--- src/rtl/control_frec_dpwm.sv ---
// DPWM frequency-selection controller: button conditioning, saturating index,
// and a period timebase that only adopts a new index at a period boundary.
module control_frec_antirrebote #(
  parameter int unsigned DEBOUNCE_CNT = 50000
) (
  input  logic clk,
  input  logic reset,
  input  logic boton,
  output logic pulso
);

  typedef enum logic [1:0] {
    SOLTADO,
    VALID_PRES,
    PRESIONADO,
    VALID_SOLT
  } estado_t;

  // counter hits DEBOUNCE_CNT-1 on the same edge that accepts the level
  localparam logic [15:0] CNT_FIN = 16'(DEBOUNCE_CNT - 2);

  logic        s1;
  logic        s2;
  logic [15:0] cnt;
  estado_t     estado;

  always_ff @(posedge clk) begin
    if (reset) begin
      s1     <= 1'b0;
      s2     <= 1'b0;
      cnt    <= '0;
      estado <= SOLTADO;
      pulso  <= 1'b0;
    end else begin
      s1    <= boton;
      s2    <= s1;
      pulso <= 1'b0;
      unique case (estado)
        SOLTADO: begin
          if (s2) begin
            estado <= VALID_PRES;
            cnt    <= '0;
          end
        end
        VALID_PRES: begin
          if (!s2) begin
            estado <= SOLTADO;
          end else if (cnt == CNT_FIN) begin
            estado <= PRESIONADO;
            pulso  <= 1'b1;
          end else begin
            cnt <= cnt + 16'd1;
          end
        end
        PRESIONADO: begin
          if (!s2) begin
            estado <= VALID_SOLT;
            cnt    <= '0;
          end
        end
        VALID_SOLT: begin
          if (s2) begin
            estado <= PRESIONADO;
          end else if (cnt == CNT_FIN) begin
            estado <= SOLTADO;
          end else begin
            cnt <= cnt + 16'd1;
          end
        end
        default: estado <= SOLTADO;
      endcase
    end
  end

endmodule

module control_frec_dpwm #(
  parameter int unsigned DEBOUNCE_CNT = 50000,
  parameter int unsigned BASE_DIV     = 4
) (
  input  logic       clk,
  input  logic       reset,
  input  logic       boton_aumento,
  input  logic       boton_disminuye,
  input  logic       enable,
  output logic [2:0] numero_frec,
  output logic       tick_frec,
  output logic       cambio_pend,
  output logic       saturacion
);

  logic        pulso_up;
  logic        pulso_dn;
  logic [2:0]  sel_pend;
  logic [15:0] cnt;
  logic [15:0] periodo;
  logic        fin;

  control_frec_antirrebote #(
    .DEBOUNCE_CNT(DEBOUNCE_CNT)
  ) u_ar_up (
    .clk  (clk),
    .reset(reset),
    .boton(boton_aumento),
    .pulso(pulso_up)
  );

  control_frec_antirrebote #(
    .DEBOUNCE_CNT(DEBOUNCE_CNT)
  ) u_ar_dn (
    .clk  (clk),
    .reset(reset),
    .boton(boton_disminuye),
    .pulso(pulso_dn)
  );

  assign periodo = 16'(BASE_DIV) << (3'd7 - numero_frec);
  assign fin     = (cnt == periodo - 16'd1);

  always_ff @(posedge clk) begin
    if (reset) begin
      sel_pend    <= '0;
      numero_frec <= '0;
      cnt         <= '0;
      tick_frec   <= 1'b0;
      cambio_pend <= 1'b0;
      saturacion  <= 1'b0;
    end else begin
      saturacion <= 1'b0;
      // simultaneous up/down presses cancel out
      if (enable && (pulso_up ^ pulso_dn)) begin
        if (pulso_up) begin
          if (sel_pend != 3'd7) sel_pend <= sel_pend + 3'd1;
          else                  saturacion <= 1'b1;
        end else begin
          if (sel_pend != 3'd0) sel_pend <= sel_pend - 3'd1;
          else                  saturacion <= 1'b1;
        end
      end
      tick_frec   <= fin;
      cambio_pend <= (sel_pend != numero_frec);
      if (fin) begin
        cnt         <= '0;
        numero_frec <= sel_pend;
      end else begin
        cnt <= cnt + 16'd1;
      end
    end
  end

endmodule

--- config.mk ---
export PLATFORM = ihp-sg13g2
export DESIGN_NAME = control_frec_dpwm
export DESIGN_NICKNAME = d
export VERILOG_FILES = /design/src/rtl/control_frec_dpwm.sv
export SDC_FILE = /design/constraint.sdc
export NUM_CORES = 1
export LEC_CHECK = 0
export BUFFER_PORTS_ARGS = -buffer_cell sg13g2_buf_1
export CORE_UTILIZATION = 55
export DETAILED_ROUTE_END_ITERATION = 10
export GPL_TIMING_DRIVEN = 0
export PLACE_DENSITY = 0.78
export SLEW_MARGIN = 0
export SYNTH_ARGS = -nofsm -noshare
export SYNTH_HDL_FRONTEND = slang
export SYNTH_SLANG_ARGS = --single-unit
--- constraint.sdc ---
create_clock -name clk -period 1.1 [get_ports clk]
set_input_delay 0 -clock clk [delete_from_list [all_inputs] [get_ports clk]]
set_output_delay 0 -clock clk [all_outputs]
set_load 0.02 [all_outputs]
==> reports/summary.txt <==
global-route wire length before repair -> 16.5 mm
number of warnings printed during yosys synthesis -> 1
max-cap check violation count -> 0
TritonCTS buffer count -> 17
power density over the cells -> 657 nW/um^2
total standard cell area after synthesis -> 6070 sq um
fraction of layout instances using a drive strength above 1 -> 0.229
router iterations before antenna repair -> 4
Port Buffer Count -> 9
tap cells -> 0
number of global-route vias before repair -> 2779
result of the run -> finished, violations left
Seq/Total Area, Yosys -> 0.540
Layout Area Growth over Synthesis -> 33.9%
die height -> 140 um
library cells used by synthesis -> 30
top-level I/O count -> 11
type of the worst min-delay path -> in -> reg
fin worst setup slack -> -0.207 ns
initial antenna violation count -> 0
pre-CTS setup slack -> -0.481 ns
detailed-route wire length per cell -> 20.3 um
GR Overflow Total -> 0
worst-case clock skew -> 0.00481 ns
maximum number of buffers from clock root to sink -> 2
number of clock sinks -> 67
first-iteration detailed-routing DRC count -> 211
Largest delay share family, worst path -> simple AND/OR/NAND/NOR gates
Final HPWL DP -> 6.52 mm
arrival time of the worst setup path -> 1.52 ns
Root Buffer Master -> buf_4
Final nets -> 512
worst vdd ir -> 11.4 mV
CP dominant cell by count -> nand4_1
area of the core -> 10700 sq um
CP Data Required Time -> 1.31 ns
peak fanout along the critical path -> 4
ANT nets after route -> 0
number of standard-cell rows in the floorplan -> 27
post-synthesis instance total -> 345
aggregate global-route resource usage -> 0.0740
RSZ-0062 raised after global routing -> yes
detailed-route vias per instance -> 5.47
gp weighted congestion -> 0.459
total die area -> 19600 sq um
sort of element at the end of the critical path -> flip-flop
mean cell area of the mapped netlist -> 17.6 sq um
sum of negative setup slack -> -3.56 ns
CP bufs+invs -> 2
leakage power summed over all cells -> 212 nW
worst path cell trace -> xor2_1 > nand4_1 > a21oi_2 > nand4_1 > buf_2 > buf_8 > mux2_1 > and2_1
vias after detailed routing -> 2841
TritonCTS clock tree -> built
Tightest Pin Transition -> 0.214 ns
Layout Cells excl Fill -> 519
portion of the clock cycle consumed by the worst path in the final layout -> 1.19
final number of max-transition violations -> 0
die boundary width -> 140 um
remaining max-slew budget at the tightest pin -> 0.915
Worst-Skew Late Latency -> 0.33 ns
starting density of the core -> 0.569
final routed DRC violation total -> 0
slowest CP cell -> dfrbpq_1
pins over their fanout limit -> 1
fmax -> 765 MHz
largest net degree at the start of global routing -> 17
startpoint type of the worst setup path -> flip-flop
dpl cells -> 429
n_diodes -> 0
FF+latch count, synth -> 67
violated checks -> max-fanout violations, negative setup slack
CTS HTree Levels -> 4
final hold vios -> 0
Total Wirelength -> 10.5 mm
shortest clock period the worst path allows after layout -> 1.31 ns
Setup violations, final -> 38
classification of the worst setup path -> reg -> reg
delay of the slowest cell on the worst path -> 0.22 ns
clock-pin slew on the worst setup and hold paths -> 0.03 ns
## power breakdown
group / total [mW] / switching (mW) / internal, mW
clock network: 1.86 / 0.721 / 1.14
logic: 0.149 / 0.0903 / 0.0591
registers: 3.33 / 0.0104 / 3.32
total: 5.34 / 0.822 / 4.52
## registers in the layout (all words and copies together), names as in the netlist
register / cells
sel_pend: 3
u_ar_up.estado: 2
numero_frec: 3
u_ar_dn.estado: 2
saturacion: 1
u_ar_dn.s1: 1
cnt: 16
u_ar_up.s2: 1
cambio_pend: 1
u_ar_dn.pulso: 1
tick_frec: 1
u_ar_up.cnt: 16
u_ar_up.pulso: 1
u_ar_dn.cnt: 16
u_ar_up.s1: 1
u_ar_dn.s2: 1
## worst min-delay path: cells and delay by family
kind	cells	cell delay [ns]
compound gates	1	0.07
buf+inv	2	0.26
## stage by stage
stage | instance area (sq um) | hold slack (ns) | utilization | power [mW]
2_1_floorplan | 6630 | 0.0850 | - | 3.43
3_3_place_gp | 6690 | 0.149 | 0.627 | 3.45
3_5_place_dp | 6760 | 0.152 | 0.633 | 3.46
4_1_cts | 7890 | 0.0291 | 0.739 | 5.34
5_1_grt | 8130 | 0.0445 | 0.761 | 5.51
6_report | 8130 | 0.0403 | 0.761 | 5.34
## kinds of logic (layout without fill, tap and decap cells)
group / count (synthesis) / after routing / synth area share
simple gates: 168 / 168 / 0.250
flops: 67 / 67 / 0.540
xor+xnor: 54 / 54 / 0.129
buf+inv: 26 / 134 / 0.0284
compound gates: 25 / 25 / 0.0385
mux: 4 / 4 / 0.0120
other cells: 1 / 67 / 0.00120
## layer usage
| layer | up-vias | routed length, um | track usage |
|---|---|---|---|
| Metal4 | 3 | 525 | 0.000951 |
| Metal3 | 106 | 3940 | 0.102 |
| Metal5 | - | 15 | 0 |
| Metal2 | 1244 | 6060 | 0.206 |
| Metal1 | 1488 | - | - |
## synth_stat cells
cell type	instances	area, sq um
a21o_1	1	12.7
mux2_1	4	72.6
buf_1	7	50.8
nor3_1	8	72.6
o21ai_1	7	63.5
and3_1	3	38.1
and4_1	6	87.1
tiehi	1	7.26
and2_1	12	109
xnor2_1	24	348
nor2b_1	8	72.6
nand2b_1	5	45.4
xor2_1	30	435
dfrbpq_1	67	3280
nor4_1	7	76.2
nor3_2	1	16.3
or2_1	2	18.1
a21oi_1	15	136
nand3_1	14	127
buf_2	5	45.4
nand2_1	17	123
nand2_2	1	10.9
nor2_1	56	406
inv_1	14	76.2
nand3b_1	1	12.7
or4_1	2	29.0
nand4_1	21	229
nor2_2	2	21.8
a22oi_1	2	21.7
or3_1	2	25.4
## layout make-up
cell class / count / area, sq um
plain buffers: 11 / 143
clock inverters: 13 / 70.8
tie cells: 67 / 486
flip-flops and latches: 67 / 3320
clock buffers: 18 / 399
multi-input cells: 251 / 2850
repair buffers: 78 / 782
fillers: 440 / 2550
inverters: 14 / 76.2
## final timing paths
| kind | slack [ns] | end | cells after the start | startpoint |
|---|---|---|---|---|
| worst max-delay path | -0.21 | numero_frec[2] | 8 | cnt[5] |
| worst min-delay path | 0.04 | u_ar_dn.estado[1] | 3 | reset |
| worst max register to register | -0.21 | numero_frec[2] | 8 | cnt[5] |
| worst min register to register | 0.26 | u_ar_up.s2 | 1 | u_ar_up.s1 |
## repair_timing
| item | 4_1_cts | 5_1_grt |
|---|---|---|
| setup buffers | 39 | 20 |
| resized for setup | 59 | 36 |
| endpoints found under the setup margin | 51 | 54 |
| hold endpoints to repair | 6 | 0 |
| pin swaps | 47 | 26 |
| gates cloned | 0 | 0 |
| hold buffers | 4 | 0 |
## cell usage in the layout, fill, tap and decap left out, types with 4 or more instances in the layout
cell type and n:
a21oi_1 6, a21oi_2 9, and2_1 9, and4_1 5
buf_1 60, buf_2 13, buf_4 5, buf_8 23
dfrbpq_1 45, dfrbpq_2 22, dlygate4sd3_1 4, inv_1 27
mux2_1 4, nand2_1 11, nand2_2 7, nand2b_1 5
nand3_1 14, nand4_1 21, nor2_1 34, nor2_2 24
nor2b_1 8, nor3_1 4, nor3_2 5, nor4_2 5
o21ai_1 7, tiehi 67, xnor2_1 24, xor2_1 30
No activity file was read; power rests on OpenSTA's default activity.
